--- src/rtl/fpu_mul_v4sf_seq.sv ---
// Packed 4-lane binary32 sequencer around the 2-stage single-lane multiplier.
// Define FPU_MUL_V4SF_HALF_EN to add packed binary16 lanes selected by opHalf.
module fpu_mul_v4sf_seq (
   input  logic         clock,
   input  logic         reset,
   input  logic         exHold,
   input  logic         req,
   input  logic         opHalf,
   input  logic [127:0] regValRs,
   input  logic [127:0] regValRt,
   output logic [127:0] regValRo,
   output logic         busy,
   output logic         ok,
   output logic [31:0]  mulValRs,
   output logic [31:0]  mulValRt,
   output logic         mulHold,
   input  logic [31:0]  mulValRo
);

   typedef enum logic [1:0] {IDLE, ISSUE, DRAIN, DONE} state_t;

   state_t       state, stateNext;
   logic [1:0]   issueCnt;
   logic [127:0] opRs, opRt;
   logic         tagVld_p0, tagVld_p1;
   logic [1:0]   tagLane_p0, tagLane_p1;
   logic         accept, issuing, lastCapture;

`ifdef FPU_MUL_V4SF_HALF_EN
   logic halfMode;

   function automatic logic [31:0] halfToSingle(input logic [15:0] h);
      logic [7:0] expS;
      expS = {3'b000, h[14:10]} + 8'd112;
      if (h[14:10] == 5'd0) return 32'h0000_0000;
      return {h[15], expS, h[9:0], 13'b0};
   endfunction

   function automatic logic [15:0] singleToHalf(input logic [31:0] s);
      logic signed [9:0] expH;
      expH = $signed({2'b00, s[30:23]}) - 10'sd112;
      if (s[30:23] == 8'd0 || expH <= 10'sd0) return 16'h0000;
      if (expH >= 10'sd31) return {s[31], 15'h7C00};
      return {s[31], expH[4:0], s[22:13]};
   endfunction
`else
   logic unusedHalf;
   assign unusedHalf = opHalf;
`endif

   assign busy    = (state != IDLE);
   assign mulHold = exHold;

   always_comb begin
      stateNext   = state;
      accept      = 1'b0;
      issuing     = 1'b0;
      lastCapture = tagVld_p1 && (tagLane_p1 == 2'd3);
      case (state)
         IDLE: begin
            if (req) begin
               accept    = 1'b1;
               stateNext = ISSUE;
            end
         end
         ISSUE: begin
            issuing = 1'b1;
            if (issueCnt == 2'd3) stateNext = DRAIN;
         end
         DRAIN: begin
            if (lastCapture) stateNext = DONE;
         end
         default: stateNext = IDLE;
      endcase
   end

   // Issue stage: present the selected lane to the multiplier
   always_comb begin
      mulValRs = 32'h0;
      mulValRt = 32'h0;
      if (issuing) begin
`ifdef FPU_MUL_V4SF_HALF_EN
         if (halfMode) begin
            mulValRs = halfToSingle(opRs[{issueCnt, 4'b0} +: 16]);
            mulValRt = halfToSingle(opRt[{issueCnt, 4'b0} +: 16]);
         end else begin
            mulValRs = opRs[{issueCnt, 5'b0} +: 32];
            mulValRt = opRt[{issueCnt, 5'b0} +: 32];
         end
`else
         mulValRs = opRs[{issueCnt, 5'b0} +: 32];
         mulValRt = opRt[{issueCnt, 5'b0} +: 32];
`endif
      end
   end

   always_ff @(posedge clock) begin
      if (!exHold && accept) begin
         opRs <= regValRs;
         opRt <= regValRt;
      end
   end

   // Tag pipeline (_p0 -> _p1) tracks the multiplier's two stages; capture at _p1
   always_ff @(posedge clock) begin
      if (reset) begin
         state      <= IDLE;
         issueCnt   <= 2'd0;
         tagVld_p0  <= 1'b0;
         tagVld_p1  <= 1'b0;
         tagLane_p0 <= 2'd0;
         tagLane_p1 <= 2'd0;
         regValRo   <= '0;
         ok         <= 1'b0;
`ifdef FPU_MUL_V4SF_HALF_EN
         halfMode   <= 1'b0;
`endif
      end else begin
         ok <= 1'b0;
         if (!exHold) begin
            state      <= stateNext;
            tagVld_p0  <= issuing;
            tagLane_p0 <= issueCnt;
            tagVld_p1  <= tagVld_p0;
            tagLane_p1 <= tagLane_p0;
            ok         <= (state == DRAIN) && lastCapture;
            if (accept) begin
               issueCnt <= 2'd0;
               regValRo <= '0;
`ifdef FPU_MUL_V4SF_HALF_EN
               halfMode <= opHalf;
`endif
            end else begin
               if (issuing) issueCnt <= issueCnt + 2'd1;
               if (tagVld_p1) begin
`ifdef FPU_MUL_V4SF_HALF_EN
                  if (halfMode) begin
                     regValRo[{tagLane_p1, 4'b0} +: 16] <= singleToHalf(mulValRo);
                  end else begin
                     regValRo[{tagLane_p1, 5'b0} +: 32] <= mulValRo;
                  end
`else
                  regValRo[{tagLane_p1, 5'b0} +: 32] <= mulValRo;
`endif
               end
            end
         end
      end
   end

endmodule

--- config.mk ---
export PLATFORM = asap7
export DESIGN_NAME = fpu_mul_v4sf_seq
export DESIGN_NICKNAME = d
export VERILOG_FILES = /design/src/rtl/fpu_mul_v4sf_seq.sv
export SDC_FILE = /design/constraint.sdc
export NUM_CORES = 1
export LEC_CHECK = 0
export ABC_AREA = 0
export BUFFER_PORTS_ARGS = -buffer_cell BUFx3_ASAP7_75t_R
export CORE_MARGIN = 2.5
export CORE_UTILIZATION = 55
export CORNER = TC
export CTS_CLUSTER_SIZE = 25
export DETAILED_ROUTE_END_ITERATION = 8
export PLACE_DENSITY = 0.85
export SYNTH_ARGS = -nofsm -noshare
export SYNTH_HDL_FRONTEND = slang
export SYNTH_SLANG_ARGS = --single-unit
--- constraint.sdc ---
# times in ps, capacitances in fF
create_clock -name clock -period 700 [get_ports clock]
set_clock_uncertainty 15 [all_clocks]
set_input_delay 70 -clock clock [delete_from_list [all_inputs] [get_ports clock]]
set_output_delay 70 -clock clock [all_outputs]
set_load 10 [all_outputs]
* Yosys cells after proc, flatten, opt, wreduce, memory -nomap -nowiden
Index checks and enable logic that the tools add are counted.
Cells by class: $add $sub $neg 2, bitwise logic cells 1, mux-type cells 14, equal/unequal tests 7, shift-type cells 4, reduce and logical (&&, ||, !) cells 12
Operators with widths (count):
- $mux W128 | 2
- $shiftx A128 B8 Y32 | 2
- $bwmux W128 | 1
- $shift A32 B9 Y128 const A | 1
- $shiftx A32 B9 Y128 | 1
- $mux W32 | 2
- $mux W2 | 5
- $neg A7 Y9 | 1
- $eq A2 B2 Y1 const B | 3
- $ne A2 B2 Y1 const B | 3
- $pmux W2 S3 | 1
- $reduce_bool A2 Y1 | 3
- $reduce_and A2 Y1 | 2
- $reduce_and A4 Y1 | 1
- $logic_and A1 B1 Y1 | 3
- $mux W1 | 3
- $add A2 B1 Y2 const B | 1
- $eq A2 B1 Y1 const B | 1
- $logic_not A2 Y1 | 1
- $reduce_or A2 Y1 | 1
- $logic_not A1 Y1 | 1
- $not A1 Y1 | 1
Storage, ports and cells: logic and storage cells 50, input port bits 293, bits in registers 395

* Logic depth before layout (Yosys ltp)
Gate-level depths: netlist of the first run.
word-level depth 5, mapped depth 8, gate-level depth less buffers 4

* Worst setup path after synthesis of the first run
No wires, ideal clock.
kind register to output, from register issueCnt[0], to output port mulValRs[0], path buffers 3, data required time 615.0 ps, cell stages (with the launch flop) 7, path slack 382.8 ps, arrival 232.2 ps, cells stage by stage DFFHQNx1 -> BUFx2 -> BUFx2 -> BUFx2 -> NAND2x1 -> OA211x2 -> OA21x2
On the way: longest elaborated chain between the ends 2
Ends and longest elaborated chain:
- start, declared | RTL line 23 | logic [1:0] issueCnt;
- start signal, assigned | RTL line 134 | if (issuing) issueCnt <= issueCnt + 2'd1;
- $shiftx A128 B8 Y32 | RTL line 91 | mulValRs = opRs[{issueCnt, 5'b0} +: 32];
- $mux W32 | RTL line 81 | if (issuing) begin
- end, declared | RTL line 14 | output logic [31:0] mulValRs,
Every way passes these cells.

* Worst setup path in the final report of the first run
from register issueCnt[0], to output port mulValRs[3]
Same word-level chain as after synthesis.

==> results of run 1 <==
[worst paths after layout]
check                           startpoint                   to  slack (ps)
setup reg to reg     state[1]$_SDFFE_PP0P_   opRt[33]$_DFFE_PP_         250
setup / recovery  issueCnt[0]$_SDFFE_PP0P_          mulValRs[3]         132
hold / removal                regValRt[68]   opRt[68]$_DFFE_PP_           5
hold reg to reg        opRt[124]$_DFFE_PP_  opRt[124]$_DFFE_PP_          50
[area by class of cell]
| class | instances | area [um2] |
|---|---|---|
| sequential | 395 | 115 |
| inverter | 268 | 11.8 |
| clock inverter | 2 | 0.146 |
| timing repair buffer | 881 | 72.4 |
| tap | 160 | 4.67 |
| fill | 2001 | 137 |
| multi-input combinational | 1297 | 124 |
| clock buffer | 38 | 9.27 |
[through the flow]
step | cells | instance area, um2 | worst slack (ps) | power (uW)
final | 3041 | 338 | 132 | 1770
after global routing | 3041 | 338 | 117 | 1800
after CTS | 3033 | 337 | 170 | 1760
after detailed placement | 2627 | 301 | 207 | 1230
after global placement | 2623 | 301 | 201 | 1220
after floorplan | 2154 | 267 | 383 | 1160
[placed cells by master, fill, tap and decap left out, drive strengths merged, types with 4 or more instances in the layout]
| cell type | synthesis | routed |
|---|---|---|
| BUF | 194 | 919 |
| DFFHQN | 395 | 395 |
| INV | 268 | 270 |
| NAND2 | 264 | 264 |
| AO21 | 258 | 258 |
| OA21 | 194 | 194 |
| OA211 | 134 | 134 |
| AND3 | 133 | 133 |
| NOR2 | 130 | 130 |
| AND4 | 129 | 129 |
| AND2 | 38 | 38 |
| OR2 | 4 | 4 |
| AO32 | 4 | 4 |
| AOI21 | 4 | 4 |
[tightest hold or removal path, delay by kind of cell]
kind / cells / cell delay (ps)
AO/OA/AOI/OAI: 1 / 23
buffers and inverters: 2 / 32
[per-layer routing]
metal	routed length (um)	part of all wire, %
M2	2480	30
M3	3750	46
M4	1380	17
M5	547	6.7
M6	0	0
M7	0	0
[logic make-up (layout without fill, tap and decap cells)]
logic type,count (synthesis),after routing
XOR/XNOR,1,1
AO/OA/AOI/OAI,594,594
flip-flops,395,395
buffers and inverters,462,1189
AND/OR/NAND/NOR,702,702
[sequential cells by signal, indices dropped and copies added (netlist names)]
register / count
issueCnt: 2
tagVld_p0: 1
tagVld_p1: 1
state: 2
opRs: 128
ok: 1
tagLane_p1: 2
tagLane_p0: 2
opRt: 128
regValRo: 128
[power by group through the flow]
| stage | registers (uW) | logic [uW] | clock network (uW) |
|---|---|---|---|
| finish | 833 | 427 | 507 |
| global route | 835 | 442 | 526 |
| CTS | 833 | 417 | 507 |
| detailed placement | 853 | 378 | 0 |
| global placement | 852 | 372 | 0 |
| floorplan | 848 | 310 | 0 |
[what timing repair did]
action                                 4_1_cts  5_1_grt
hold buffers                               366        8
setup buffers                                0        0
endpoints found under the hold margin      256        8
==> metrics.csv, run 1 <==
stage,metric,value,unit
setup_path,reg2reg path depth,4,
synthesis,Syn Nets,2447,
synthesis,Compound-Gate Fraction of Synth Area,22.7,%
synthesis,Synth top area share,43.1,%
placement,Port Buffers,486,
synthesis,Synth warnings,1,
drt,drt initial violations,670,
clocking,Sink Count,395,
drt,vias,22783,
global_route,GRT overflow,0,
synthesis,Post-Syn Area,267,um2
power,worst vdd ir,0.00400,V
floorplan,Die H,27.0,um
global_route,M3 Use GR,24.9,%
setup_path,critical path type,flip-flop to output pin,
setup_path,Worst path slowest cell,DFFHQNx3,
floorplan,Placement Rows,80,
floorplan,core box area,475,um2
outcome,failing checks,max-slew violations,
global_route,gr usage total,12.7,%
synthesis,simple-gate share of the synthesized area,23.7,%
timing,Hold Slack,4.54,ps
finish,area delta synth->final,26.4,%
clocking,CTS Buf Count,22,
clocking,Worst-path clk slew,17,ps
clocking,CTS Root Cell,BUFx8,
clocking,H-tree lvl count,1,
power,P per Cell Area,5230,nW/um2
global_route,first-pass GRT wire length,12.0,mm
global_route,GR Util M2,26.1,%
timing,final hold vios,0,
power,P_int,1270,uW
drt,Via density,7.49,
outcome,outcome,"complete, but fails checks",
placement,Detail Placement HPWL,5.25,mm
synthesis,"count leader, synth",DFFHQNx1,
finish,final core occ,71.2,%
synthesis,register bit total from synthesis,395,
drt,total wire length,8.16,mm
clocking,CTS tree,done,
timing,Worst Tran Pin Value,515,ps
synthesis,Cell variety after synth,22,
synthesis,syn_area_per_cell,0.124,um2
drt,Antenna Violating Nets Remaining,0,
timing,max-slew violation count,87,
synthesis,combinational family with the most area after synthesis,simple AND/OR/NAND/NOR gates,
power,clock share of power,28.7,%
global_route,vias in the first global route,20834,
global_route,pin count of the biggest net entering global routing,134,
synthesis,post-synthesis adder-cell area fraction,0,%
setup_path,Levels on crit path,4,
global_route,gr busiest metal,M2,
drt,DRC,0,
global_route,grt M4 use,6.48,%
drt,1st-pass router iterations,4,
floorplan,die area,732,um2
setup_path,CP bufs+invs,2,
power,power share of the combinational group,24.2,%
timing,crit path time final,568,ps
synthesis,commonest cells in the netlist,"DFFHQNx1, INVx1, NAND2x1",
floorplan,Initial Utilization,56.3,%
power,Seq pwr share,47.1,%
floorplan,Die Width,27.0,um
synthesis,cell taking the most area after synthesis,DFFHQNx1,
setup_path,"Largest stage delay, worst path",124,ps
synthesis,Mapped Cells,2154,
hold_path,Hold Crit Depth,3,
power,static leakage,0.329,uW
timing,TNS Setup,0,ps
synthesis,xor/xnor cell area share of the yosys netlist,0.0600,%
finish,# nets final,3158,
finish,layout cell share with drive strength beyond 1,49.4,%
power,NetSw,495,uW
setup_path,crit start category,flip-flop,
synthesis,Synth Flop Type,DFFHQNx1,
power,Sw Share,28.0,%
hold_path,worst min-delay path category,input port to flip-flop,
clocking,PostCTS Resize Cnt,0,
synthesis,Area contributors post-synth,"DFFHQNx1, NAND2x1, OA21x2, OA211x2, AND4x1",
setup_path,Setup crit end kind,output pin,
setup_path,Critical Path AT,483,ps
timing,Final Setup Violations,0,
setup_path,worst-path cell chain,BUFx10 > OA211x2 > OA21x2 > BUFx3,
timing,FMAX,1760,MHz
synthesis,fraction of registers with async set/reset,0,%
setup_path,Crit Path Max Fanout,79,
placement,RePlAce Congestion,0.571,
timing,Worst slew margin,-61.0,%
clocking,clock latency on the worst-skew pair,93,ps
job,Max-Cap Viols,0,
synthesis,sequential share of the synthesized area,43.1,%
finish,n_diodes,0,
timing,RSZ-0062 raised after global routing,false,
floorplan,io pins,488,
clocking,Max Root-Sink Buffers,3,
timing,Final period util,81.2,%
setup_path,CP Data Required Time,615,ps
setup_path,"Largest delay share family, worst path",flip-flops,
drt,Routed WL per cell,2.68,um
(Power assumes the default switching activity.)
==> inputs of run 2 (changes only) <==
CORE_UTILIZATION = 50   (was 55)
PLACE_DENSITY = 0.82   (was 0.85)
clock period = 470 ps   (was 700 ps; I/O delays follow)
==> run 2 against run 1 <==
Effect of this change:
- the run now ends clean
- first-iteration DRC count up 30%
- worst hold slack worse by 3.4 ps
- critical path type unchanged
- register-to-register slack lost 210 ps
- critical endpoint is now mulValRs[20]
==> metrics.csv, run 2 (synthesized netlist as in run 1, its figures left out) <==
stage,metric,value,unit
clocking,hold_buf cts,537,
setup_path,"Largest delay share family, worst path",compound AO/OA/AOI/OAI gates,
global_route,pin count of the biggest net entering global routing,129,
setup_path,worst-path cell chain,BUFx3 > OA211x2 > OA21x2 > BUFx3,
clocking,Worst-path clk slew,24,ps
setup_path,CP bufs+invs,2,
timing,Worst Tran Pin Value,318,ps
floorplan,Die H,28.1,um
finish,most frequent cells in the layout,"BUFx2, BUFx3, DFFHQNx1, INVx1, NAND2x1",
setup_path,Worst path slowest cell,OA211x2,
finish,layout cell share with drive strength beyond 1,55.0,%
power,static leakage,0.359,uW
setup_path,reg2reg path depth,6,
drt,Via density,7.54,
clocking,H-tree lvl count,1,
finish,# nets final,3520,
finish,n_diodes,0,
timing,post-route setup slack,9.20,ps
hold_path,Hold Crit Depth,5,
clocking,CTS Root Cell,BUFx8,
setup_path,Levels on crit path,4,
clocking,clock latency on the worst-skew pair,94,ps
floorplan,Initial Utilization,51.1,%
timing,max-slew violation count,0,
setup_path,Most common cell on crit path,BUFx3,
clocking,CTS tree,done,
drt,DRC,0,
drt,Antenna Violating Nets Remaining,0,
placement,pre-CTS WS,92.6,ps
clocking,PostCTS Resize Cnt,0,
setup_path,"Largest stage delay, worst path",89,ps
clocking,CTS Buf Count,23,
setup_path,critical path type,flip-flop to output pin,
timing,Final Setup Violations,0,
timing,final hold vios,0,
power,worst vdd ir,0.00350,V
timing,TNS Setup,0,ps
finish,fillcell total,1976,
power,P per Cell Area,7670,nW/um2
clocking,Max Root-Sink Buffers,3,
drt,Routed WL per cell,2.82,um
finish,Largest regs,"opRs x128, opRt x128, regValRo x128",
setup_path,Setup crit end kind,output pin,
timing,Final period util,98.0,%
global_route,GRT overflow,0,
timing,crit path time final,461,ps
setup_path,CP Data Required Time,408,ps
outcome,outcome,completed,
timing,FMAX,2170,MHz
timing,Hold Slack,1.12,ps
power,Tot Pwr,2810,uW
timing,Worst slew margin,0.554,%
global_route,vias in the first global route,21871,
floorplan,Placement Rows,84,
setup_path,Crit Path Max Fanout,65,
global_route,gr usage total,12.4,%
floorplan,core box area,523,um2
setup_path,Critical Path AT,399,ps
job,Max-Cap Viols,0,
drt,drt initial violations,874,
drt,1st-pass router iterations,5,
finish,"commonest non-fill, non-tap cell in the layout",BUFx2,
placement,RePlAce Congestion,0.573,
global_route,first-pass GRT wire length,12.6,mm
timing,RSZ-0062 raised after global routing,false,
hold_path,worst min-delay path category,input port to flip-flop,
floorplan,die area,791,um2
drt,vias,25704,
setup_path,crit start category,flip-flop,
floorplan,Die Width,28.1,um
drt,total wire length,9.64,mm
clocking,Post-CTS Setup Inserts,0,
placement,Port Buffers,486,
finish,area delta synth->final,36.9,%
placement,Detail Placement HPWL,5.33,mm
floorplan,io pins,488,
clocking,Sink Count,395,
run 2: cell types whose count changed in the layout (fill, tap and decap cells not counted), sizes merged:
| cell | before | now |
|---|---|---|
| BUF | 919 | 1278 |
| CKINVDC | 0 | 2 |
| INV | 270 | 271 |
run 2: cell type report:
cell class | count | area (um2) | share of cell area, %
repair buffers | 1242 | 99.1 | 27.1
clock inverters | 5 | 0.962 | 0.263
inverters | 268 | 11.8 | 3.22
flip-flops and latches | 395 | 115 | 31.5
clock buffers | 36 | 9.67 | 2.64
well taps | 168 | 4.90 | 1.34
multi-input cells | 1297 | 124 | 34.0
run 2: path summary, 6_finish.rpt:
| check | from | to | slack [ps] |
|---|---|---|---|
| min | regValRt[60] | opRt[60]$_DFFE_PP_ | 1 |
| max reg2reg | state[0]$_SDFFE_PP0P_ | opRs[82]$_DFFE_PP_ | 39 |
| max | issueCnt[1]$_SDFFE_PP0P_ | mulValRs[20] | 9 |
| min reg2reg | opRt[97]$_DFFE_PP_ | opRt[97]$_DFFE_PP_ | 50 |
run 2: per-layer routing:
metal  vias up  wire length (um)  GRT usage [%]
M7           -                 0              0
M6           2                 0              0
M5           8               665           4.77
M4         451              1550           6.49
M3        2626              4680           25.0
M2       13323              2750           24.6
M1        9294                 -              -
run 2: stage by stage:
step / utilization, % / instance area, um2 / instances
after detailed placement: 57.8 / 302 / 2642
after global routing: 70.0 / 366 / 3411
after CTS: 67.3 / 352 / 3220
after floorplan: - / 267 / 2154
final: 70.0 / 366 / 3411
after global placement: 57.8 / 302 / 2642
run 2: worst register-to-register path, stage delays in order, from the launching register on:
cell	delay (ps)
DFFHQNx1	82
AND3x1	60
NAND2x2	40
BUFx10	53
NAND2x1	114
OA21x2	30
BUFx2	20
run 2: power by group:
part	leakage [uW]	internal, uW	switching, uW
Sequential	0.0891	1170	76.8
Combinational	0.255	384	363
Clock	0.0157	439	377
Total	0.359	1990	817
==> inputs of run 3 (changes only) <==
MAX_ROUTING_LAYER = M5   (was not set)
==> run 3 against run 2 <==
Effect of this change:
- the run now ends with max-slew violations unresolved
- largest power group unchanged
- non-clock buffer count grew 5
- final cell count up 0.12%
- via count is 1.4% lower
- clock power decreased by 5.6%
- sequential share of layout area is 0.074 points higher
- largest cell class unchanged
- die area stayed put
- core utilization fell by 0.16 points
- clock-buffer cell count stayed put
- global-route usage increased by 3.8 points
- register-to-register slack worse by 10 ps
- critical path depth is 1 higher
- combinational power about the same
==> metrics.csv, run 3 (synthesized netlist as in run 1, its figures left out) <==
stage,metric,value,unit
setup_path,CP Data Required Time,408,ps
hold_path,Hold Crit Depth,5,
setup_path,"Largest stage delay, worst path",90,ps
drt,drt initial violations,730,
global_route,first-pass GRT wire length,12.7,mm
drt,DRC,0,
finish,layout cell share with drive strength beyond 1,55.1,%
power,NetSw,799,uW
setup_path,Setup crit end kind,output pin,
clocking,H-tree lvl count,1,
setup_path,worst-path cell chain,BUFx10 > NAND2x1 > OA211x2 > OA21x2 > BUFx3,
setup_path,"Largest delay share family, worst path",flip-flops,
placement,RePlAce Congestion,0.631,
drt,Via density,7.42,
floorplan,die area,791,um2
power,power share of the combinational group,27.0,%
clocking,Sink Count,395,
finish,n_diodes,0,
finish,area delta synth->final,36.6,%
finish,# nets final,3524,
drt,Routed WL per cell,2.79,um
clocking,clock latency on the worst-skew pair,93,ps
placement,placed cell areas,302,um2
setup_path,crit path launch,issueCnt[0]$_SDFFE_PP0P_,
drt,vias,25347,
global_route,pin count of the biggest net entering global routing,129,
global_route,GR Util M2,25.4,%
setup_path,RR Startpoint,state[0]$_SDFFE_PP0P_,
finish,Largest regs,"opRs x128, opRt x128, regValRo x128",
floorplan,Placement Rows,84,
setup_path,Crit Path Max Fanout,77,
setup_path,r2r endpoint,opRs[7]$_DFFE_PP_,
power,worst vdd ir,0.00378,V
drt,Antenna Violating Nets Remaining,0,
clocking,Max Root-Sink Buffers,3,
setup_path,Critical Path End,mulValRs[2],
job,Max-Cap Viols,0,
global_route,gr usage total,16.3,%
setup_path,Critical Path AT,406,ps
global_route,grt M4 use,5.51,%
global_route,gr busiest metal,M3,
placement,Detail Placement HPWL,5.34,mm
drt,1st-pass router iterations,4,
power,P_int,1960,uW
hold_path,worst min-delay path category,input port to flip-flop,
clocking,CTS Buf Count,22,
setup_path,reg2reg path depth,6,
floorplan,core box area,523,um2
power,static leakage,0.358,uW
power,Sw Share,29.0,%
clocking,CTS Root Cell,BUFx8,
timing,FMAX,2140,MHz
floorplan,Die H,28.1,um
setup_path,CP bufs+invs,2,
timing,Worst slew margin,-2.47,%
clocking,PostCTS Resize Cnt,0,
power,Seq pwr share,45.0,%
timing,final hold vios,0,
outcome,outcome,"complete, but fails checks",
setup_path,Worst path slowest cell,DFFHQNx3,
timing,crit path time final,468,ps
global_route,vias in the first global route,22010,
finish,Final Instance Area,365,um2
timing,Hold Slack,3.26,ps
global_route,GRT overflow,0,
outcome,failing checks,max-slew violations,
finish,"commonest non-fill, non-tap cell in the layout",BUFx2,
finish,most frequent cells in the layout,"BUFx2, BUFx3, DFFHQNx1, INVx1, NAND2x1",
power,clock share of power,27.9,%
placement,dpl cells,2643,
timing,max-slew violation count,18,
floorplan,Die Width,28.1,um
setup_path,critical path type,flip-flop to output pin,
setup_path,crit start category,flip-flop,
timing,Final period util,99.5,%
setup_path,Reg2Reg Setup Slack,28,ps
drt,total wire length,9.54,mm
clocking,Worst-path clk slew,21,ps
finish,final cell count without fillers,3415,
power,P per Cell Area,7560,nW/um2
timing,Worst Tran Pin Value,328,ps
timing,Final Setup Violations,0,
floorplan,io pins,488,
setup_path,Levels on crit path,5,
global_route,M3 Use GR,25.6,%
floorplan,Initial Utilization,51.1,%
placement,Port Buffers,486,
clocking,CTS tree,done,
==> run 3: worst min-delay path: stages <==
cell and delay, ps:
BUFx2 16, BUFx3 16, BUFx2 17, AND3x1 15, AO21x1 17
==> run 3: metrics by stage <==
stage          setup WS, ps  util, %  setup TNS [ps]  power, uW
2_1_floorplan           176        -               0       1720
3_3_place_gp           96.5     57.8               0       1830
3_5_place_dp           90.2     57.8               0       1840
4_1_cts                24.7     67.1               0       2680
5_1_grt               -3.08     69.8           -3.08       2800
6_report               2.35     69.8               0       2760
==> run 3: per-layer routing <==
layer / wire length, um / vias up
M1: - / 9302
M2: 2820 / 13121
M3: 4680 / 2499
M4: 1460 / 425
M5: 588 / 0
M6: 0 / 0
M7: 0 / -
==> run 3: power by group through the flow <==
stage                     Combinational, uW  Sequential [uW]  Clock (uW)
after floorplan                         462             1260           0
after global placement                  560             1270           0
after detailed placement                566             1270           0
after CTS                               681             1240         762
after global routing                    765             1250         794
final                                   746             1240         771
==> run 3: how the worst min path moves through the flow <==
stage | from | endpoint | slack (ps)
global placement | opRs[121]$_DFFE_PP_ | opRs[121]$_DFFE_PP_ | 50
floorplan | regValRs[0] | opRs[0]$_DFFE_PP_ | 43
CTS | regValRt[46] | opRt[46]$_DFFE_PP_ | -34
detailed placement | opRs[125]$_DFFE_PP_ | opRs[125]$_DFFE_PP_ | 50
finish | regValRt[57] | opRt[57]$_DFFE_PP_ | 3
global route | regValRt[51] | opRt[51]$_DFFE_PP_ | -0.7
==> run 3: area by class of cell <==
class | instances | area (um2)
inverter | 268 | 11.8
clock inverter | 4 | 0.365
clock buffer | 36 | 9.14
sequential | 395 | 115
multi-input combinational | 1297 | 124
timing repair buffer | 1247 | 99.4
tap | 168 | 4.90
fill | 1924 | 158
==> run 3: repair_timing <==
action / 4_1_cts / 5_1_grt
endpoints found under the hold margin: 389 / 208
hold buffers: 538 / 194
setup buffers: 0 / 0
